File: src/rtl/fft8_sequencer.sv
// fft8_sequencer: in-place 8-point radix-2 DIT FFT controller around an external butterfly.
// Loads bit-reversed, runs 3x4 butterflies one per cycle, then streams bins in natural order.
`timescale 1ns/1ps
module fft8_sequencer (
  input  logic       i_clk,
  input  logic       i_rst,
  input  logic       i_in_valid,
  output logic       o_in_ready,
  input  logic [8:0] i_in_re,
  input  logic [8:0] i_in_im,
  output logic       o_out_valid,
  input  logic       i_out_ready,
  output logic [8:0] o_out_re,
  output logic [8:0] o_out_im,
  output logic       o_busy,
  output logic       o_done,
  output logic [1:0] o_bf_w_re_mag,
  output logic       o_bf_w_re_neg,
  output logic [1:0] o_bf_w_im_mag,
  output logic       o_bf_w_im_neg,
  output logic [8:0] o_bf_xa_re,
  output logic [8:0] o_bf_xa_im,
  output logic [8:0] o_bf_xb_re,
  output logic [8:0] o_bf_xb_im,
  input  logic [8:0] i_bf_ya_re,
  input  logic [8:0] i_bf_ya_im,
  input  logic [8:0] i_bf_yb_re,
  input  logic [8:0] i_bf_yb_im
);

  typedef enum logic [1:0] {
    ST_LOAD    = 2'd0,
    ST_COMPUTE = 2'd1,
    ST_OUTPUT  = 2'd2
  } state_t;

  state_t      state_r, state_s;
  logic [2:0]  n_r, n_s;
  logic [2:0]  m_r, m_s;
  logic [1:0]  s_r, s_s;
  logic [1:0]  b_r, b_s;
  logic [17:0] mem_r [8];

  logic [2:0]  b_ext_s, span_s, addr_a_s, addr_b_s, k_ext_s;
  logic [1:0]  k_s;
  logic        in_fire_s, out_fire_s;

  function automatic logic [2:0] bitrev3(input logic [2:0] v);
    return {v[0], v[1], v[2]};
  endfunction

  // Butterfly pair addresses and twiddle index from the current stage and butterfly number
  always_comb begin
    b_ext_s  = {1'b0, b_r};
    span_s   = 3'd1 << s_r;
    addr_a_s = ((b_ext_s >> s_r) << (s_r + 2'd1)) | (b_ext_s & (span_s - 3'd1));
    addr_b_s = addr_a_s + span_s;
    k_ext_s  = (b_ext_s & (span_s - 3'd1)) << (2'd2 - s_r);
    k_s      = k_ext_s[1:0];
  end

  // Twiddle code lookup for W8^k; zero outside COMPUTE
  always_comb begin
    o_bf_w_re_mag = 2'd0;
    o_bf_w_re_neg = 1'b0;
    o_bf_w_im_mag = 2'd0;
    o_bf_w_im_neg = 1'b0;
    if (state_r == ST_COMPUTE) begin
      case (k_s)
        2'd0: begin o_bf_w_re_mag = 2'd2; o_bf_w_re_neg = 1'b0; o_bf_w_im_mag = 2'd0; o_bf_w_im_neg = 1'b0; end
        2'd1: begin o_bf_w_re_mag = 2'd1; o_bf_w_re_neg = 1'b0; o_bf_w_im_mag = 2'd1; o_bf_w_im_neg = 1'b1; end
        2'd2: begin o_bf_w_re_mag = 2'd0; o_bf_w_re_neg = 1'b0; o_bf_w_im_mag = 2'd2; o_bf_w_im_neg = 1'b1; end
        2'd3: begin o_bf_w_re_mag = 2'd1; o_bf_w_re_neg = 1'b1; o_bf_w_im_mag = 2'd1; o_bf_w_im_neg = 1'b1; end
        default: begin o_bf_w_re_mag = 2'd0; o_bf_w_re_neg = 1'b0; o_bf_w_im_mag = 2'd0; o_bf_w_im_neg = 1'b0; end
      endcase
    end else begin
      o_bf_w_re_mag = 2'd0;
    end
  end

  // Butterfly operands read straight from the register file
  always_comb begin
    if (state_r == ST_COMPUTE) begin
      o_bf_xa_re = mem_r[addr_a_s][17:9];
      o_bf_xa_im = mem_r[addr_a_s][8:0];
      o_bf_xb_re = mem_r[addr_b_s][17:9];
      o_bf_xb_im = mem_r[addr_b_s][8:0];
    end else begin
      o_bf_xa_re = 9'd0;
      o_bf_xa_im = 9'd0;
      o_bf_xb_re = 9'd0;
      o_bf_xb_im = 9'd0;
    end
  end

  // Next-state and counter logic
  always_comb begin
    state_s    = state_r;
    n_s        = n_r;
    m_s        = m_r;
    s_s        = s_r;
    b_s        = b_r;
    in_fire_s  = (state_r == ST_LOAD) && i_in_valid;
    out_fire_s = (state_r == ST_OUTPUT) && i_out_ready;
    case (state_r)
      ST_LOAD: begin
        if (in_fire_s) begin
          n_s = n_r + 3'd1;
          if (n_r == 3'd7) begin
            state_s = ST_COMPUTE;
            s_s     = 2'd0;
            b_s     = 2'd0;
          end else begin
            state_s = ST_LOAD;
          end
        end else begin
          n_s = n_r;
        end
      end
      ST_COMPUTE: begin
        b_s = b_r + 2'd1;
        if (b_r == 2'd3) begin
          if (s_r == 2'd2) begin
            state_s = ST_OUTPUT;
            s_s     = 2'd0;
            m_s     = 3'd0;
          end else begin
            s_s = s_r + 2'd1;
          end
        end else begin
          s_s = s_r;
        end
      end
      ST_OUTPUT: begin
        if (out_fire_s) begin
          m_s = m_r + 3'd1;
          if (m_r == 3'd7) begin
            state_s = ST_LOAD;
            n_s     = 3'd0;
          end else begin
            state_s = ST_OUTPUT;
          end
        end else begin
          m_s = m_r;
        end
      end
      default: begin
        state_s = ST_LOAD;
        n_s     = 3'd0;
        m_s     = 3'd0;
        s_s     = 2'd0;
        b_s     = 2'd0;
      end
    endcase
  end

  // State and counter registers
  always_ff @(posedge i_clk) begin
    if (i_rst) begin
      state_r <= ST_LOAD;
      n_r     <= 3'd0;
      m_r     <= 3'd0;
      s_r     <= 2'd0;
      b_r     <= 2'd0;
    end else begin
      state_r <= state_s;
      n_r     <= n_s;
      m_r     <= m_s;
      s_r     <= s_s;
      b_r     <= b_s;
    end
  end

  // Register file: bit-reversed load, then in-place butterfly write-back
  always_ff @(posedge i_clk) begin
    if (!i_rst) begin
      if (in_fire_s) begin
        mem_r[bitrev3(n_r)] <= {i_in_re, i_in_im};
      end else if (state_r == ST_COMPUTE) begin
        mem_r[addr_a_s] <= {i_bf_ya_re, i_bf_ya_im};
        mem_r[addr_b_s] <= {i_bf_yb_re, i_bf_yb_im};
      end
    end
  end

  // Stream-side outputs decoded from registered state
  always_comb begin
    o_in_ready  = (state_r == ST_LOAD);
    o_out_valid = (state_r == ST_OUTPUT);
    o_busy      = (state_r == ST_COMPUTE);
    o_done      = out_fire_s && (m_r == 3'd7);
    if (state_r == ST_OUTPUT) begin
      o_out_re = mem_r[m_r][17:9];
      o_out_im = mem_r[m_r][8:0];
    end else begin
      o_out_re = 9'd0;
      o_out_im = 9'd0;
    end
  end

endmodule
File: config.mk
export PLATFORM = asap7
export DESIGN_NAME = fft8_sequencer
export DESIGN_NICKNAME = d
export VERILOG_FILES = /design/src/rtl/fft8_sequencer.sv
export SDC_FILE = /design/constraint.sdc
export NUM_CORES = 1
export LEC_CHECK = 0
export BUFFER_PORTS_ARGS = -buffer_cell BUFx2_ASAP7_75t_R
export CAP_MARGIN = 20
export CORE_MARGIN = 2.5
export CORE_UTILIZATION = 55
export CORNER = BC
export DETAILED_ROUTE_END_ITERATION = 8
export PLACE_DENSITY = 0.76
export REMOVE_ABC_BUFFERS = 1
export SLEW_MARGIN = 20
export SYNTH_ARGS = -nofsm -noshare
export SYNTH_HDL_FRONTEND = slang
export SYNTH_SLANG_ARGS = --single-unit
File: constraint.sdc
# times in ps, capacitances in fF
create_clock -name i_clk -period 410 [get_ports i_clk]
set_input_delay 41 -clock i_clk [delete_from_list [all_inputs] [get_ports i_clk]]
set_output_delay 41 -clock i_clk [all_outputs]
set_load 5 [all_outputs]
==> metrics.yaml, run 1 <==
outcome:
  violations_in_the_final_reports: "negative setup slack"
  run_status: "finished, violations left"
clocking:
  cts_root_buf: "BUFx4_ASAP7_75t_R"
  cts_setup_buffers: 0
  cts-htree-levels: 4
  cts_made_buffers: 17
  ctsLongestPathBuffers: 2
  tritoncts_clock_tree: "done"
  clkSlewWorstSetupHoldPaths_ps: 13
  clock_sinks: 159
  clock_latency_ps: 65
floorplan:
  top_level_ports: 122
  die_width_um: 23.6
  placement_rows: 68
  full_die_area_um2: 555
  die-height_um: 23.6
  starting_density_of_the_core_pct: 55.7
  design.core.area_um2: 340
sta:
  hold_viol: 0
  worst-slew-pin-transition_ps: 219
  slew-limit-headroom_pct: 31.6
  final.min_clock_period_ps: 415
  setup-violations-final: 5
  final.setup.worst_slack_ps: -5.22
  setup_total_negative_slack_ps: -17.3
  finalClockSkew_ps: 4.12
  max_clock_freq_ghz: 2.41
  final-max-slew-violation-count: 0
  timing.final.crit_share_pct: 101
  rsz0062_at_grt: "no"
place:
  portBuffers: 121
  gp_routability_congestion: 0.597
  placement.cell_area_um2: 192
  detailed_place_hpwl_mm: 3.89
routing:
  wirelength_m2_mm: 1.91
  drt_drc_violations_left: 0
  detail_route.iter0.violations: 527
  first_pass_iters: 4
  drt-total-wl_mm: 6.43
  vias_per_std_cell: 9.78
  post_drt_wl_per_cell_um: 3.46
  via_count: 18200
  m3_wirelength_mm: 3.00
  route.m4.wl_mm: 1.29
  detail-route-antenna-nets: 0
synthesis:
  post_synth_instance_area_um2: 190
  syn-instance-count: 1693
  asyncSetResetFlopFracSynth_pct: 0
  count_of_yosys_warnings_during_synthesis: 1
  synth.ff_latch_count: 159
  synth-seq-area-share_pct: 24.5
  dominantRegCellSynth: "DFFHQNx1_ASAP7_75t_R"
  postSynthAreaPerCell_um2: 0.112
  netlist_cell_types: 42
final_layout:
  finalInstanceArea_um2: 199
  antennaDiodeCount: 0
  filler_cells: 1871
  mostFrequentLayoutCell: "AO21x1_ASAP7_75t_R"
  area_of_all_sequential_standard_cells_um2: 46.4
  multi_input_area_um2: 123
  area_growth_syn_to_layout_pct: 5.10
  finalNetCount: 1768
  layout.core_utilization_pct: 58.6
  share_of_final_layout_standard_cells_stronger_than_drive_strength_1_pct: 38.1
  final_cell_mix: "AO21x1_ASAP7_75t_R, OA21x2_ASAP7_75t_R, DFFHQNx1_ASAP7_75t_R"
min_path:
  tightest_hold_check_type: "in2reg"
global_routing:
  grt-ovfl-total: 0
  grt_pass1_vias: 15100
  grt_max_degree: 77
  global_route.usage.total_pct: 13.1
  grt_pass1_wl_mm: 9.12
setup_path:
  largest_fanout_on_the_critical_path: 76
  crit_type: "reg2out"
  worst_path_max_delay_cell: "BUFx8_ASAP7_75t_R"
  crit_arrival_ps: 374
  cp_slowest_stage_delay_ps: 37
  crit_path_frequent_cell: "NAND2x2_ASAP7_75t_R"
  worstPathCellList: "BUFx3 -> NAND2x2 -> BUFx6f -> NAND2x2 -> BUFx8 -> AO21x1 -> OAI22x1 -> OA21x2 -> BUFx2"
  crit_path_start_kind: "flop"
  critPathCaptureType: "output pin"
  critical_path_required_ps: 369
power:
  finalPower_mw: 2.74
  power.switching_fraction_pct: 32.3
  internal_power_mw: 1.86
  pwr_density_cell_nw_per_um2: 13800
  switchingPower_uw: 886
  vdd_drop_max_mv: 4.93
  power_frac_seq_pct: 40.1
  comb_power_share_pct: 37.1
  leakage_nw: 132
  power.share.clock_pct: 22.8
run:
  timing.max_cap.violations: 0
[power by group through the flow]
stage                     Clock (mW)  Sequential (mW)  Combinational (mW)
after detailed placement           0             1.11               0.998
after CTS                      0.620             1.10                1.01
final                          0.625             1.10                1.02
after global placement             0             1.11               0.988
after floorplan                    0             1.09               0.871
after global routing           0.637             1.11                1.05
[critical path, delay by kind of cell, from the launching register on]
family          cells  cell delay (ps)
buf+inv             4              106
simple gates        2               36
flops               1               36
compound gates      3               58
[per-layer routing]
layer	up-vias	track usage [%]	part of all wire [%]
M7	-	0	0
M6	0	0	0.11
M5	14	2.73	3.4
M4	257	5.76	20
M3	2182	26.1	47
M2	9511	29.0	30
M1	6217	-	-
[path summary, 6_finish.rpt]
| path | start | endpoint | slack (ps) | cells past startpoint |
|---|---|---|---|---|
| setup / recovery | s_r[1]$_SDFFE_PP0P_ | o_bf_xb_re[8] | -5 | 9 |
| hold / removal | i_bf_yb_re[2] | mem_r[4][11]$_DFFE_PP_ | 4 | 2 |
| hold reg to reg | mem_r[5][9]$_DFFE_PP_ | mem_r[5][9]$_DFFE_PP_ | 53 | 2 |
| setup reg to reg | s_r[1]$_SDFFE_PP0P_ | mem_r[5][9]$_DFFE_PP_ | 27 | 8 |
[through the flow]
stage | hold WS (ps) | cells | setup WS, ps
5_1_grt | 1.41 | 1859 | 1.49
4_1_cts | 0.924 | 1859 | 25.7
6_report | 3.78 | 1859 | -5.22
3_5_place_dp | 51.5 | 1810 | 64.4
3_3_place_gp | 51.1 | 1810 | 69.0
2_1_floorplan | 35.7 | 1515 | -254
[area by class of cell]
cell class,instances,share of cell area [%]
tap,136,1.99
multi-input combinational,1225,61.9
clock inverter,5,0.205
clock buffer,27,2.73
sequential,159,23.3
inverter,131,2.91
timing repair buffer,176,6.97
[flip-flops by register name, indices dropped and copies added (netlist names), named ones only]
| register | cells |
|---|---|
| b_r | 2 |
| m_r | 3 |
| mem_r | 144 |
| n_r | 3 |
| s_r | 2 |
| state_r | 2 |
[cell families after synthesis]
family,Yosys count,share of synthesized area [%]
AO/OA/AOI/OAI,751,42.4
buffers and inverters,309,10.5
XOR/XNOR,1,0.0846
flip-flops,159,24.5
AND/OR/NAND/NOR,473,22.5
[synth_stat cells (5+ instances only)]
master	number	area share, %
AND4x1_ASAP7_75t_R	24	1.3
AO21x1_ASAP7_75t_R	280	13
OA211x2_ASAP7_75t_R	129	7.9
OR4x1_ASAP7_75t_R	5	0.27
AO32x1_ASAP7_75t_R	55	3.4
NOR2x1_ASAP7_75t_R	30	1.4
AO221x1_ASAP7_75t_R	17	1.3
AO22x1_ASAP7_75t_R	19	1.3
OA21x2_ASAP7_75t_R	160	8.6
NAND2x1_ASAP7_75t_R	129	6.0
BUFx2_ASAP7_75t_R	142	5.5
DFFHQNx1_ASAP7_75t_R	159	24
OAI22x1_ASAP7_75t_R	37	2.8
AOI21x1_ASAP7_75t_R	6	0.37
AND3x1_ASAP7_75t_R	120	5.5
OR2x2_ASAP7_75t_R	57	2.6
BUFx3_ASAP7_75t_R	25	1.2
OA22x2_ASAP7_75t_R	18	1.4
AND2x2_ASAP7_75t_R	47	2.2
INVx1_ASAP7_75t_R	128	3.0
BUFx6f_ASAP7_75t_R	7	0.54
OA33x2_ASAP7_75t_R	18	1.4
OR3x1_ASAP7_75t_R	48	2.2
[timing repair]
item,CTS,global route
gates resized for setup,0,1
hold buffers,17,0
hold endpoints to repair,49,0
setup endpoints to repair,0,4
Note: power is estimated with default switching activity, not from simulation.
==> run 2: changes to the inputs <==
- ABC_AREA: unset -> 1
- PLACE_DENSITY: 0.76 -> 0.75
==> metrics.yaml, run 2 <==
outcome:
  run_status: "complete, no violations"
clocking:
  tritoncts_clock_tree: "done"
  clkSlewWorstSetupHoldPaths_ps: 13
  clock_latency_ps: 66
  ctsLongestPathBuffers: 2
  clock_sinks: 159
  cts_made_buffers: 17
  cts-htree-levels: 4
  cts_root_buf: "BUFx4_ASAP7_75t_R"
place:
  detailed_place_hpwl_mm: 4.47
  portBuffers: 121
  placement.cell_area_um2: 244
  gp_routability_congestion: 0.595
sta:
  rsz0062_at_grt: "no"
  worst-slew-pin-transition_ps: 196
  final-max-slew-violation-count: 0
  hold_viol: 0
  setup-violations-final: 0
  timing.final.crit_share_pct: 97.3
  slew-limit-headroom_pct: 38.9
  final.min_clock_period_ps: 399
  finalClockSkew_ps: 4.60
  max_clock_freq_ghz: 2.51
global_routing:
  grt_pass1_vias: 17300
  globalRoutem3Util_pct: 24.5
  grt_pass1_wl_mm: 10.0
  global_route.usage.total_pct: 11.9
  m2_usage_in_global_routing_pct: 26.5
  grt-ovfl-total: 0
  grt_max_degree: 109
  use_m4_pct: 3.95
  busiest_layer: "M2"
synthesis:
  asyncSetResetFlopFracSynth_pct: 0
  post-synth-top-area-cell: "NAND2x1_ASAP7_75t_R"
  synthMostInstantiatedCell: "NAND2x1_ASAP7_75t_R"
  netlist_cell_types: 29
  dominantRegCellSynth: "DFFHQNx1_ASAP7_75t_R"
  synth.ff_latch_count: 159
  count_of_yosys_warnings_during_synthesis: 1
  synth_common_cells: "NAND2x1_ASAP7_75t_R, AO21x1_ASAP7_75t_R, OAI21x1_ASAP7_75t_R"
  postSynthAreaPerCell_um2: 0.111
  syn-instance-count: 2145
  post_synth_instance_area_um2: 239
  synthDominantCellAreaShare_pct: 20.9
  synth-seq-area-share_pct: 19.4
  netlist_top_cells_area: "NAND2x1_ASAP7_75t_R, DFFHQNx1_ASAP7_75t_R, AO21x1_ASAP7_75t_R, OAI21x1_ASAP7_75t_R, NAND3x1_ASAP7_75t_R"
final_layout:
  antennaDiodeCount: 0
  share_of_final_layout_standard_cells_stronger_than_drive_strength_1_pct: 14.5
  finalInstanceArea_um2: 251
  layout.core_utilization_pct: 58.8
  mostFrequentLayoutCell: "NAND2x1_ASAP7_75t_R"
  area_growth_syn_to_layout_pct: 5.09
  finalNetCount: 2228
  filler_cells: 2256
  largest-register: "mem_r"
  largest_registers: "mem_r: 144 flops, m_r: 3 flops, n_r: 3 flops"
  final_cell_mix: "NAND2x1_ASAP7_75t_R, AO21x1_ASAP7_75t_R, OAI21x1_ASAP7_75t_R"
  largest_register_ffs: 144
floorplan:
  design.core.area_um2: 427
  top_level_ports: 122
  placement_rows: 76
  starting_density_of_the_core_pct: 56.0
  die-height_um: 25.8
  full_die_area_um2: 668
  die_width_um: 25.8
setup_path:
  reg2reg_depth: 10
  critical_path_required_ps: 369
  critPathCaptureType: "output pin"
  regToRegEndpoint: "mem_r[3][11]$_DFFE_PP_"
  rrSetupSlack_ps: 34
  crit_type: "reg2out"
  crit_path_start_kind: "flop"
  rr_startpoint: "state_r[0]$_SDFFE_PP0P_"
  largest_fanout_on_the_critical_path: 18
  crit_arrival_ps: 358
routing:
  first_pass_iters: 4
  detail-route-antenna-nets: 0
  via_count: 19300
  drt-total-wl_mm: 6.89
  post_drt_wl_per_cell_um: 2.95
  vias_per_std_cell: 8.29
  drt_drc_violations_left: 0
  detail_route.iter0.violations: 349
power:
  pwr_density_cell_nw_per_um2: 15500
  leakage_nw: 157
  vdd_drop_max_mv: 5.96
min_path:
  tightest_hold_check_type: "in2reg"
  min_to: "m_r[0]$_SDFFE_PP0P_"
  hp_start: "i_out_ready"
  number_of_cells_on_the_worst_hold_path: 4
run:
  timing.max_cap.violations: 0
[run 2: cell types whose count changed after synthesis, sizes merged, moves of 120 or more]
cell,change
NOR2,+120
OA211,-128
OA21,-154
OAI21,+213
NAND2,+467
NAND3,+120
[run 2: kinds of logic after synthesis]
logic type      Yosys count  share of synthesized area [%]
simple gates            922                           38.4
buf+inv                 365                           9.41
compound gates          699                           32.8
flops                   159                           19.4
[run 2: cell type report]
class / instances / area, µm² / share of cell area, %
clock buffer: 26 / 5.07 / 2.02
tap: 152 / 4.43 / 1.77
multi-input combinational: 1621 / 171 / 68.0
inverter: 185 / 8.21 / 3.27
timing repair buffer: 186 / 15.8 / 6.29
clock inverter: 5 / 0.467 / 0.186
sequential: 159 / 46.4 / 18.5
[run 2: routing by layer]
layer  part of all wire (%)  wire [µm]
M3                       48       3330
M4                       16       1120
M6                     0.33         23
M2                       32       2210
M5                      2.9        202
M7                    0.015          1
[run 2: worst max path at each step]
stage	slack (ps)	to	from	depth (start not counted)
2_1_floorplan	-794	mem_r[6][0]$_DFFE_PP_	b_r[0]$_SDFFE_PP0P_	7
3_3_place_gp	48	mem_r[4][11]$_DFFE_PP_	i_rst	9
3_5_place_dp	44	mem_r[3][11]$_DFFE_PP_	s_r[1]$_SDFFE_PP0P_	9
4_1_cts	4	o_bf_xb_im[7]	s_r[1]$_SDFFE_PP0P_	9
5_1_grt	3	o_bf_xb_im[4]	b_r[1]$_SDFFE_PP0P_	9
6_report	11	o_bf_xb_re[5]	b_r[1]$_SDFFE_PP0P_	9
[run 2: timing repair]
item	4_1_cts	5_1_grt
hold buffers	1	1
endpoints found under the setup margin	0	23
resized for setup	0	14
setup buffers	0	7
endpoints found under the hold margin	1	1
[run 2: stage by stage]
| stage | worst slack [ps] | total power [mW] | std cells | TNS, ps | hold slack [ps] |
|---|---|---|---|---|---|
| floorplan | -794 | 3.00 | 1965 | -90269 | 35.7 |
| global placement | 47.6 | 3.23 | 2294 | 0 | 38.9 |
| detailed placement | 43.7 | 3.26 | 2294 | 0 | 39.4 |
| CTS | 3.91 | 3.84 | 2326 | 0 | 0.379 |
| global route | 2.52 | 3.98 | 2334 | 0 | 2.26 |
| finish | 11.0 | 3.89 | 2334 | 0 | 4.68 |
[run 2: critical path: stages, from the launching register on]
cell,delay (ps)
DFFHQNx1_ASAP7_75t_R,51
INVx1_ASAP7_75t_R,22
NAND2x1_ASAP7_75t_R,18
OAI21x1_ASAP7_75t_R,24
BUFx3_ASAP7_75t_R,33
NOR3x2_ASAP7_75t_R,46
BUFx6f_ASAP7_75t_R,33
AOI22x1_ASAP7_75t_R,19
AOI21x1_ASAP7_75t_R,11
BUFx2_ASAP7_75t_R,24
[run 2: power by group]
part	switching (mW)	internal (mW)	total, mW
clock network	0.249	0.352	0.601
logic	1.26	0.821	2.08
registers	0.235	0.969	1.20
